File: src/rtl/lc3b_types.sv
// Shared LC-3b cache-hierarchy types, plus the state encoding and owner codes
// used by the arbiter response router.
package lc3b_types;

   typedef logic [127:0] lc3b_chunk;
   typedef logic [15:0]  lc3b_word;

   typedef enum logic [1:0] {
      IDLE    = 2'd0,
      WAIT    = 2'd1,
      DELIVER = 2'd2
   } arb_resp_state_t;

   localparam logic ARB_SEL_L1I = 1'b0;
   localparam logic ARB_SEL_L1D = 1'b1;

endpackage

File: src/rtl/arbiter_resp_router.sv
// Return path of the L1I/L1D-to-L2 arbiter: remembers the owner of the single
// outstanding L2 transaction and routes the completion to it. Optional L2
// watchdog enabled by defining ARB_RESP_TIMEOUT_EN.
module arbiter_resp_router
   import lc3b_types::*;
#(
   parameter int TIMEOUT_CYCLES = 255,
   parameter int TIMEOUT_W      = 8
) (
   input  logic         clk,
   input  logic         rst_n,
   input  logic         req_valid,
   input  logic         req_sel,
   input  logic         req_write,
   input  logic         l2_resp,
   input  logic [127:0] l2_rdata,
   output logic         l1i_resp,
   output logic         l1d_resp,
   output logic [127:0] l1i_rdata,
   output logic [127:0] l1d_rdata,
   output logic         busy,
   output logic         timeout
);

   if (TIMEOUT_CYCLES < 1 || TIMEOUT_CYCLES >= (1 << TIMEOUT_W)) begin : g_bad_timeout_cfg
      $error("arbiter_resp_router: TIMEOUT_CYCLES must be in 1..2**TIMEOUT_W-1");
   end

   arb_resp_state_t state, state_next;
   logic            owner;
   logic            wr;
   lc3b_chunk       line_reg;
   logic            wd_fire;

   // NOTE: state registers use non-blocking assignments so every flop samples
   // pre-edge values regardless of process ordering.
   always_ff @(posedge clk) begin
      if (!rst_n) begin
         state    <= IDLE;
         owner    <= ARB_SEL_L1I;
         wr       <= 1'b0;
         line_reg <= '0;
      end else begin
         state <= state_next;
         // Owner is only latched from IDLE; requests while busy never disturb it.
         if (state == IDLE && req_valid) begin
            owner <= req_sel;
            wr    <= req_write;
         end
         if (state == WAIT && l2_resp && !wr) begin
            line_reg <= l2_rdata;
         end
      end
   end

`ifdef ARB_RESP_TIMEOUT_EN
   logic [TIMEOUT_W-1:0] wd_cnt;

   // Counter holds zero outside WAIT, so it is clear on every WAIT entry.
   always_ff @(posedge clk) begin
      if (!rst_n) begin
         wd_cnt <= '0;
      end else if (state != WAIT) begin
         wd_cnt <= '0;
      end else if (!l2_resp) begin
         wd_cnt <= wd_cnt + 1'b1;
      end
   end

   // Fires in the WAIT cycle whose increment would reach the limit; l2_resp wins.
   assign wd_fire = (state == WAIT) && !l2_resp &&
                    (wd_cnt == TIMEOUT_W'(TIMEOUT_CYCLES - 1));
`else
   assign wd_fire = 1'b0;
`endif

   // NOTE: every output of this block is given a default first, so no path
   // leaves a signal unassigned and no latch is inferred.
   always_comb begin
      state_next = state;
      busy       = 1'b1;
      l1i_resp   = 1'b0;
      l1d_resp   = 1'b0;
      unique case (state)
         IDLE: begin
            busy = 1'b0;
            if (req_valid) state_next = WAIT;
         end
         WAIT: begin
            if (l2_resp)      state_next = DELIVER;
            else if (wd_fire) state_next = IDLE;
         end
         DELIVER: begin
            l1i_resp   = (owner == ARB_SEL_L1I);
            l1d_resp   = (owner == ARB_SEL_L1D);
            state_next = IDLE;
         end
         default: begin
            busy       = 1'b0;
            state_next = IDLE;
         end
      endcase
   end

   assign timeout   = wd_fire;
   assign l1i_rdata = line_reg;
   assign l1d_rdata = line_reg;

endmodule

File: config.mk
export PLATFORM = asap7
export DESIGN_NAME = arbiter_resp_router
export DESIGN_NICKNAME = d
export VERILOG_FILES = /design/src/rtl/lc3b_types.sv /design/src/rtl/arbiter_resp_router.sv
export SDC_FILE = /design/constraint.sdc
export NUM_CORES = 1
export LEC_CHECK = 0
export ABC_AREA = 1
export ABC_CLOCK_PERIOD_IN_PS = 460
export BUFFER_PORTS_ARGS = -buffer_cell BUFx3_ASAP7_75t_R
export CAP_MARGIN = 20
export CORE_UTILIZATION = 53
export CORNER = TC
export CTS_CLUSTER_SIZE = 12
export DETAILED_ROUTE_END_ITERATION = 12
export GPL_TIMING_DRIVEN = 1
export PLACE_DENSITY_LB_ADDON = 0.25
export SYNTH_ARGS = -nofsm -noshare
export SYNTH_HDL_FRONTEND = slang
export SYNTH_SLANG_ARGS = --single-unit
File: constraint.sdc
# times in ps, capacitances in fF
create_clock -name clk -period 460 [get_ports clk]
set_clock_uncertainty 20 [all_clocks]
set_input_delay 46 -clock clk [delete_from_list [all_inputs] [get_ports clk]]
set_output_delay 46 -clock clk [all_outputs]
set_load 5 [all_outputs]
==> impl_metrics.toml, run 1 <==
[logic_synthesis]
syn_area_per_cell_sq_um = 0.130
ys_ff_latch = 132
synth_seq_area_share = 0.341
synth.cell_area_sq_um = 113
post_synth_num_cell_types = 21
synth.net_count = 1001
netlist_instances = 867
yosysWarningCount = 1

[cells_and_area]
final_design_area_no_fill_sq_um = 161
fillers = 858
insertedDiodeCount = 0
final_util = 0.777
layout.nets = 1497
commonest_non_fill_non_tap_cell_in_the_layout = "BUFx3"
areaGrowthSynthToFinish_pct = 43.2
leading_cell_types_in_the_layout_fill_and_taps_excluded = "393 x BUFx3, 274 x BUFx2, 132 x DFFHQNx1, 130 x INVx1, 130 x OAI21x1"
fraction_of_final_layout_cells_with_drive_strength_greater_than_1 = 0.522
layoutNonFillerInstCount = 1481

[global_routing]
grt_pass1_vias = 8999
grt-ovfl-total = 0
grt_max_degree = 71
grt_first_pass_wirelength_mm = 4.45
groute.usage.overall = 0.123

[placed_design]
port_buffers = 392
placed_cells = 1177
place.detailed.hpwl_mm = 1.89
weighted_congestion_reported_at_the_end_of_routability_driven_placement = 0.572
placement.cell_area_sq_um = 136
pre_cts_slack_ps = 151

[timing]
grt_setup_unrepaired = "false"
worst_hold_slack_ps = 4.65
tightest_slew_ps = 271
setup_tns_final_ps = 0
setup_violations = 0
max_freq_mhz = 2940
drv_slew = 0
finalWorstSetupSlack_ps = 119
layout_worst_path_cycle_share = 0.740
final_period_minus_worst_setup_slack_ps = 341
hold_viol_final = 0
slew_headroom = 0.154

[critical_path]
path_class = "flop to flop"
critical-path-top-delay-family = "flip-flops"
worst-path-max-fanout = 68
critPathArrivalTime_ps = 386
cp.buffers_inverters = 2
worstPathCellList = "INVx2, NAND2x2, BUFx24, OAI21x1, AOI21x1"
req_time_crit_path_ps = 506
worstSetupEndpointType = "flop"
timing.critical_path.slowest_stage_cell = "DFFHQNx1"
setup.reg_to_reg.worst_slack_ps = 119
startpoint_type = "flop"
max_stage_delay_ps = 80

[hold_path]
holdCritPathClass = "primary input to flop"

[clock_tree]
worst_path_clk_slew_ps = 16
cts_made_buffers = 17
largest_buffer_count_on_any_clock_path = 2
numClockSinks = 132
cts_h_tree_depth = 4
post-cts-setup-buffer-count = 0
clock_latency_ps = 82
cts.root.buffer_cell = "BUFx4"
tritoncts = "built"

[floorplanning]
ioPinCount = 394
fp.dieH_um = 16.6
row_count = 53
initial_core_utilization = 0.542
fp.dieW_um = 16.6
floorplan.core_area_sq_um = 208
dieArea_sq_um = 275

[detailed_routing]
detail_route.drc_violations = 0
wl_m2_um = 959
detail_route.first_pass.iterations = 4
detailedRoute.firstIterationViolations = 169
route.detailed.wl_per_inst_um = 1.94
detailroute.wirelength.m3_mm = 1.42
antenna_violating_nets_post_route = 0
avgViaCountPerCell = 6.41
highest-signal-layer = "M5"
route.final.wire_length_mm = 2.88
via_count = 9490
dr_wl_m4_um = 323

[pwr]
total_power_mw = 0.995
power-per-cell-area_nw_per_um2 = 6160
vdd.ir_drop.worst_mv = 2.75
reported_leakage_power_nw = 167

[run_status]
result_of_the_run = "completed"

[job]
drv.max_cap_violation_count = 0
area by class of cell:
cell class | instances | area [sq um] | share of cell area
Inverter | 133 | 5.89 | 0.0365
Timing Repair Buffer | 677 | 56.2 | 0.348
Clock inverter | 9 | 0.773 | 0.00479
Sequential cell | 132 | 38.5 | 0.238
Clock buffer | 22 | 4.64 | 0.0287
Multi-Input combinational cell | 401 | 52.3 | 0.324
Tap cell | 106 | 3.09 | 0.0191
Tie cell | 1 | 0.0437 | 0.000271
cell families (layout without fill, tap and decap cells):
logic type                after synthesis  in the layout  synth area share
and+or+nand+nor                       141            141             0.194
other                                   1              1          0.000388
buffers and inverters                 333            841             0.195
xor gates and xnor gates                1              1           0.00142
DFF                                   132            132             0.341
AOI/OAI and AO/OA                     259            259             0.268
registers in the layout (all words and copies together), names as in the netlist:
register and count:
l1d_rdata 128, wr 1, state 2, owner 1
where the power goes:
| part | switching [mW] | internal (mW) |
|---|---|---|
| clock network | 0.146 | 0.219 |
| logic | 0.163 | 0.103 |
| registers | 0.00404 | 0.360 |
| total | 0.313 | 0.682 |
layer usage:
metal  GRT usage  vias to the layer above
M1             -                     3659
M2         0.251                     4887
M3         0.245                      703
M4        0.0526                      241
M5        0.0533                        0
M6             0                        0
M7             0                        -
cell usage after synthesis, drive strengths merged:
cell    number  area (sq um)
TIELO        1        0.0437
XOR2         1         0.160
NOR2         4         0.408
OAI21      130          15.2
OA21         1         0.102
NAND2        2         0.233
AOI21      128          14.9
DFFHQN     132          38.5
AND3         3         0.262
INV        133          5.85
BUF        200          16.1
AND2         3         0.321
NAND3      129          20.7
tightest hold or removal path: stages:
cell,delay [ps]
BUFx2,15
BUFx3,16
BUFx2,18
NAND3x1,16
AOI21x1,10
what timing repair did:
action                                 in CTS  in global routing
gates resized for setup                     0                  0
hold buffers                              243                 30
endpoints found under the hold margin     132                 17
setup endpoints to repair                   0                  0
path summary, 6_finish.rpt:
kind,cells after the start,start,to
max,5,state[0]$_SDFFE_PN0P_,l1d_rdata[63]$_SDFFE_PN0P_
min,5,l2_rdata[0],l1d_rdata[0]$_SDFFE_PN0P_
max reg2reg,5,state[0]$_SDFFE_PN0P_,l1d_rdata[63]$_SDFFE_PN0P_
min reg2reg,3,l1d_rdata[95]$_SDFFE_PN0P_,l1d_rdata[95]$_SDFFE_PN0P_
Power figures use the tool's default switching activity.
==> inputs of run 2 (changes only) <==
- ABC_CLOCK_PERIOD_IN_PS: 460 -> 350
- CORE_UTILIZATION: 53 -> 50
- clock period: 460 -> 350 ps (I/O delays scaled with it)
==> impl_metrics.toml, run 2 (same netlist as run 1, synthesis figures left out) <==
[run_status]
result_of_the_run = "completed"

[timing]
layout_worst_path_cycle_share = 0.877
drv_slew = 0
slew_headroom = 0.376
grt_setup_unrepaired = "false"
tightest_slew_ps = 200
max_freq_mhz = 3260
setup_tns_final_ps = 0
hold_viol_final = 0
setup_violations = 0
final_period_minus_worst_setup_slack_ps = 307

[detailed_routing]
detail_route.drc_violations = 0
route.detailed.wl_per_inst_um = 1.90
route.final.wire_length_mm = 3.08
detail_route.first_pass.iterations = 4
wl_m2_um = 983
avgViaCountPerCell = 6.17
antenna_violating_nets_post_route = 0
detailedRoute.firstIterationViolations = 167
detailroute.wirelength.m3_mm = 1.52
highest-signal-layer = "M5"
via_count = 10000
dr_wl_m4_um = 384

[critical_path]
path_class = "flop to flop"
startpoint_type = "flop"
req_time_crit_path_ps = 397
worstSetupEndpointType = "flop"
critPathArrivalTime_ps = 354
worst-path-max-fanout = 21

[pwr]
power-per-cell-area_nw_per_um2 = 7650
vdd.ir_drop.worst_mv = 3.72
total_power_mw = 1.31
reported_leakage_power_nw = 185

[cells_and_area]
multi_input_comb_area_sq_um = 52.3
commonest_non_fill_non_tap_cell_in_the_layout = "BUFx3"
insertedDiodeCount = 0
largest_reg_flops = 128
fillers = 931
layoutNonFillerInstCount = 1625
layout.nets = 1636
leading_cell_types_in_the_layout_fill_and_taps_excluded = "405 x BUFx3, 400 x BUFx2, 132 x DFFHQNx1, 130 x INVx1, 130 x OAI21x1"
fraction_of_final_layout_cells_with_drive_strength_greater_than_1 = 0.566
seq_area_sq_um = 38.5
areaGrowthSynthToFinish_pct = 52.4

[global_routing]
groute.usage.overall = 0.119
grt_first_pass_wirelength_mm = 4.45
grt-ovfl-total = 0
grt_pass1_vias = 9035
grt_max_degree = 83

[placed_design]
port_buffers = 392
place.detailed.hpwl_mm = 1.95
weighted_congestion_reported_at_the_end_of_routability_driven_placement = 0.556
placed_cells = 1195

[clock_tree]
clock_latency_ps = 82
numClockSinks = 132
cts_h_tree_depth = 4
largest_buffer_count_on_any_clock_path = 2
tritoncts = "built"
post-cts-setup-buffer-count = 0
post_cts.resized_instances = 0
cts.root.buffer_cell = "BUFx4"
worst_path_clk_slew_ps = 15
cts_made_buffers = 17
hold_fix_buffers_at_cts = 248

[floorplanning]
initial_core_utilization = 0.508
floorplan.core_area_sq_um = 222
fp.dieW_um = 17.0
row_count = 55
fp.dieH_um = 17.0
dieArea_sq_um = 290
ioPinCount = 394

[job]
drv.max_cap_violation_count = 0

[hold_path]
holdCritPathClass = "primary input to flop"
run 2: cell types whose count changed in the layout (fill, tap and decap cells not counted), sizes merged:
| cell | change |
|---|---|
| BUF | +140 |
run 2: area by class of cell:
class,count,area share
well taps,110,0.0187
inverters,133,0.0343
flip-flops and latches,132,0.224
clock buffers,23,0.0261
clock inverters,9,0.00458
tie cells,1,0.000255
repair buffers,816,0.388
multi-input cells,401,0.304
run 2: worst paths after layout:
check / startpoint / end / slack, ps / cells past startpoint
max: state[1]$_SDFFE_PN0P_ / l1d_rdata[76]$_SDFFE_PN0P_ / 43 / 6
min: req_valid / wr$_SDFFE_PN0P_ / 5 / 6
max reg2reg: state[1]$_SDFFE_PN0P_ / l1d_rdata[76]$_SDFFE_PN0P_ / 43 / 6
min reg2reg: l1d_rdata[59]$_SDFFE_PN0P_ / l1d_rdata[59]$_SDFFE_PN0P_ / 46 / 3
run 2: where the power goes:
| part | total, mW | internal (mW) | switching, mW |
|---|---|---|---|
| combinational | 0.367 | 0.148 | 0.219 |
| sequential | 0.478 | 0.473 | 0.00543 |
| clock | 0.468 | 0.275 | 0.193 |
| total | 1.31 | 0.895 | 0.418 |
run 2: routing by layer:
metal / GRT usage / vias to the layer above
M3: 0.229 / 739
M7: 0 / -
M2: 0.244 / 5124
M5: 0.0536 / 0
M6: 0 / 0
M4: 0.0619 / 233
M1: - / 3938
run 2: critical path: stages (launching register included):
cell,delay (ps)
DFFHQNx1,76
INVx2,22
NOR2x2,57
BUFx6f,50
NAND3x1,15
BUFx2,24
AOI21x1,12
run 2: through the flow:
| stage | utilization | hold slack, ps | setup slack [ps] | cell area (sq um) |
|---|---|---|---|---|
| floorplan | - | 15.9 | 119 | 113 |
| global placement | 0.619 | 38.5 | 72.4 | 138 |
| detailed placement | 0.619 | 39.0 | 66.8 | 138 |
| CTS | 0.724 | -43.0 | 50.6 | 161 |
| global route | 0.773 | 1.98 | 38.2 | 172 |
| finish | 0.773 | 4.53 | 43.2 | 172 |
==> inputs of run 3 (changes only) <==
- BUFFER_PORTS_ARGS: -buffer_cell BUFx3_ASAP7_75t_R -> unset
- CORE_UTILIZATION: 50 -> 60
- DONT_BUFFER_PORTS: unset -> 1
==> impl_metrics.toml, run 3 (same netlist as run 1, synthesis figures left out) <==
[run_status]
result_of_the_run = "finished, violations left"
failed_checks = "hold timing, setup timing"

[global_routing]
groute.usage.overall = 0.113
grt-ovfl-total = 0
grt_max_degree = 74
grt_first_pass_wirelength_mm = 3.54
grt_pass1_vias = 6929

[pwr]
p_int_mw = 0.876
reported_leakage_power_nw = 127
power_frac_seq = 0.377
combPwrFrac = 0.213
total_switching_power_mw = 0.394
share_clk_of_total_power = 0.410
switching_share = 0.310
power-per-cell-area_nw_per_um2 = 9440
vdd.ir_drop.worst_mv = 4.45

[hold_path]
worst_hold_path.endpoint = "l1d_rdata[63]$_SDFFE_PN0P_"
timing.hold.worst.start = "l2_rdata[63]"
holdCritPathClass = "primary input to flop"
min_delay_path_depth = 2

[critical_path]
req_time_crit_path_ps = 408
timing.rr.start = "state[1]$_SDFFE_PN0P_"
setup.reg_to_reg.worst_slack_ps = -12
worstSetupEndpointType = "flop"
timing.critical_path.slowest_stage_cell = "DFFHQNx1"
startpoint_type = "flop"
worstPathCellList = "INVx2, NOR2x2, BUFx10, NAND3x1, BUFx2, AOI21x1, BUFx2"
timing.critical_path.mode_cell = "BUFx2"
critical-path-top-delay-family = "buffers and inverters"
critPathArrivalTime_ps = 420
max_stage_delay_ps = 75
path_class = "flop to flop"
cp.buffers_inverters = 4
worst-path-max-fanout = 56
register_to_register_path_depth = 7
crit-reg2reg-capture = "l1d_rdata[64]$_SDFFE_PN0P_"

[detailed_routing]
detail_route.first_pass.iterations = 4
detailedRoute.firstIterationViolations = 98
avgViaCountPerCell = 6.98
detailroute.wirelength.m3_mm = 1.27
route.detailed.wl_per_inst_um = 2.15
dr_wl_m4_um = 367
route.final.wire_length_mm = 2.54
wl_m2_um = 756
antenna_violating_nets_post_route = 0
via_count = 8230
detail_route.drc_violations = 0

[cells_and_area]
final_util = 0.729
largest_reg_flops = 128
fillers = 751
layout.nets = 1200
commonest_non_fill_non_tap_cell_in_the_layout = "BUFx2"
insertedDiodeCount = 0
areaGrowthSynthToFinish_pct = 19.3
leading_cell_types_in_the_layout_fill_and_taps_excluded = "364 x BUFx2, 132 x DFFHQNx1, 130 x INVx1, 130 x OAI21x1, 129 x NAND3x1"
fraction_of_final_layout_cells_with_drive_strength_greater_than_1 = 0.391
layoutNonFillerInstCount = 1179

[floorplanning]
floorplan.core_area_sq_um = 184
dieArea_sq_um = 247
row_count = 50
initial_core_utilization = 0.611
fp.dieW_um = 15.7
ioPinCount = 394
fp.dieH_um = 15.7

[placed_design]
port_buffers = 0
weighted_congestion_reported_at_the_end_of_routability_driven_placement = 0.556
placed_cells = 785
place.detailed.hpwl_mm = 1.55

[timing]
tightest_slew_ps = 260
drv_slew = 0
slew_headroom = 0.188
max_freq_mhz = 2770
hold_viol_final = 131
layout_worst_path_cycle_share = 1.03
final_period_minus_worst_setup_slack_ps = 362
setup_violations = 14
worst_hold_slack_ps = -56.3
finalWorstSetupSlack_ps = -11.6
setup_tns_final_ps = -72.1

[clock_tree]
largest_buffer_count_on_any_clock_path = 2
cts.root.buffer_cell = "BUFx4"
worst_path_clk_slew_ps = 15
tritoncts = "built"
clock_latency_ps = 83
cts_h_tree_depth = 4
cts_made_buffers = 17
numClockSinks = 132

[job]
drv.max_cap_violation_count = 0
[run 3: worst max-delay path by stage]
stage / from / end / depth (start not counted)
5_1_grt: state[1]$_SDFFE_PN0P_ / l1d_rdata[79]$_SDFFE_PN0P_ / 7
6_report: state[1]$_SDFFE_PN0P_ / l1d_rdata[64]$_SDFFE_PN0P_ / 7
2_1_floorplan: state[1]$_SDFFE_PN0P_ / l1d_rdata[10]$_SDFFE_PN0P_ / 6
3_5_place_dp: state[1]$_SDFFE_PN0P_ / l1d_rdata[34]$_SDFFE_PN0P_ / 5
3_3_place_gp: state[0]$_SDFFE_PN0P_ / l1d_rdata[74]$_SDFFE_PN0P_ / 5
4_1_cts: state[1]$_SDFFE_PN0P_ / l1d_rdata[81]$_SDFFE_PN0P_ / 7
[run 3: layout make-up]
class                      instances  area [sq um]  share of cell area
multi-input combinational        401          52.3               0.389
sequential                       132          38.5               0.286
timing repair buffer             380          29.0               0.215
inverter                         133          5.89              0.0438
clock buffer                      25          5.35              0.0398
tap                              100          2.92              0.0217
clock inverter                     7         0.612             0.00455
tie                                1        0.0437            0.000325
[run 3: what timing repair did]
item	CTS	global route
setup endpoints to repair	0	0
hold buffers	164	198
gates resized for setup	0	0
setup buffers	0	0
endpoints found under the hold margin	132	132
[run 3: stage by stage]
| stage | setup slack, ps | hold slack (ps) | cell area [sq um] | total power [mW] |
|---|---|---|---|---|
| 2_1_floorplan | 119 | 15.9 | 113 | 0.715 |
| 3_3_place_gp | 95.4 | 17.4 | 102 | 0.701 |
| 3_5_place_dp | 90.9 | 17.7 | 102 | 0.704 |
| 4_1_cts | 56.3 | -58.0 | 120 | 1.24 |
| 5_1_grt | -4.95 | -59.5 | 135 | 1.29 |
| 6_report | -11.6 | -56.3 | 135 | 1.27 |
[run 3: power groups by stage]
stage	logic, mW	registers [mW]	clock network (mW)
after floorplan	0.223	0.491	0
after global placement	0.209	0.492	0
after detailed placement	0.211	0.492	0
after CTS	0.238	0.479	0.522
after global routing	0.279	0.478	0.536
final	0.271	0.478	0.521
[run 3: per-layer routing]
metal  GRT usage  share of wire  vias to the layer above
M1             -              -                     3066
M2         0.215           0.30                     4205
M3         0.226           0.50                      664
M4        0.0715           0.14                      295
M5        0.0412          0.055                        0
M6             0              0                        0
M7             0              0                        -
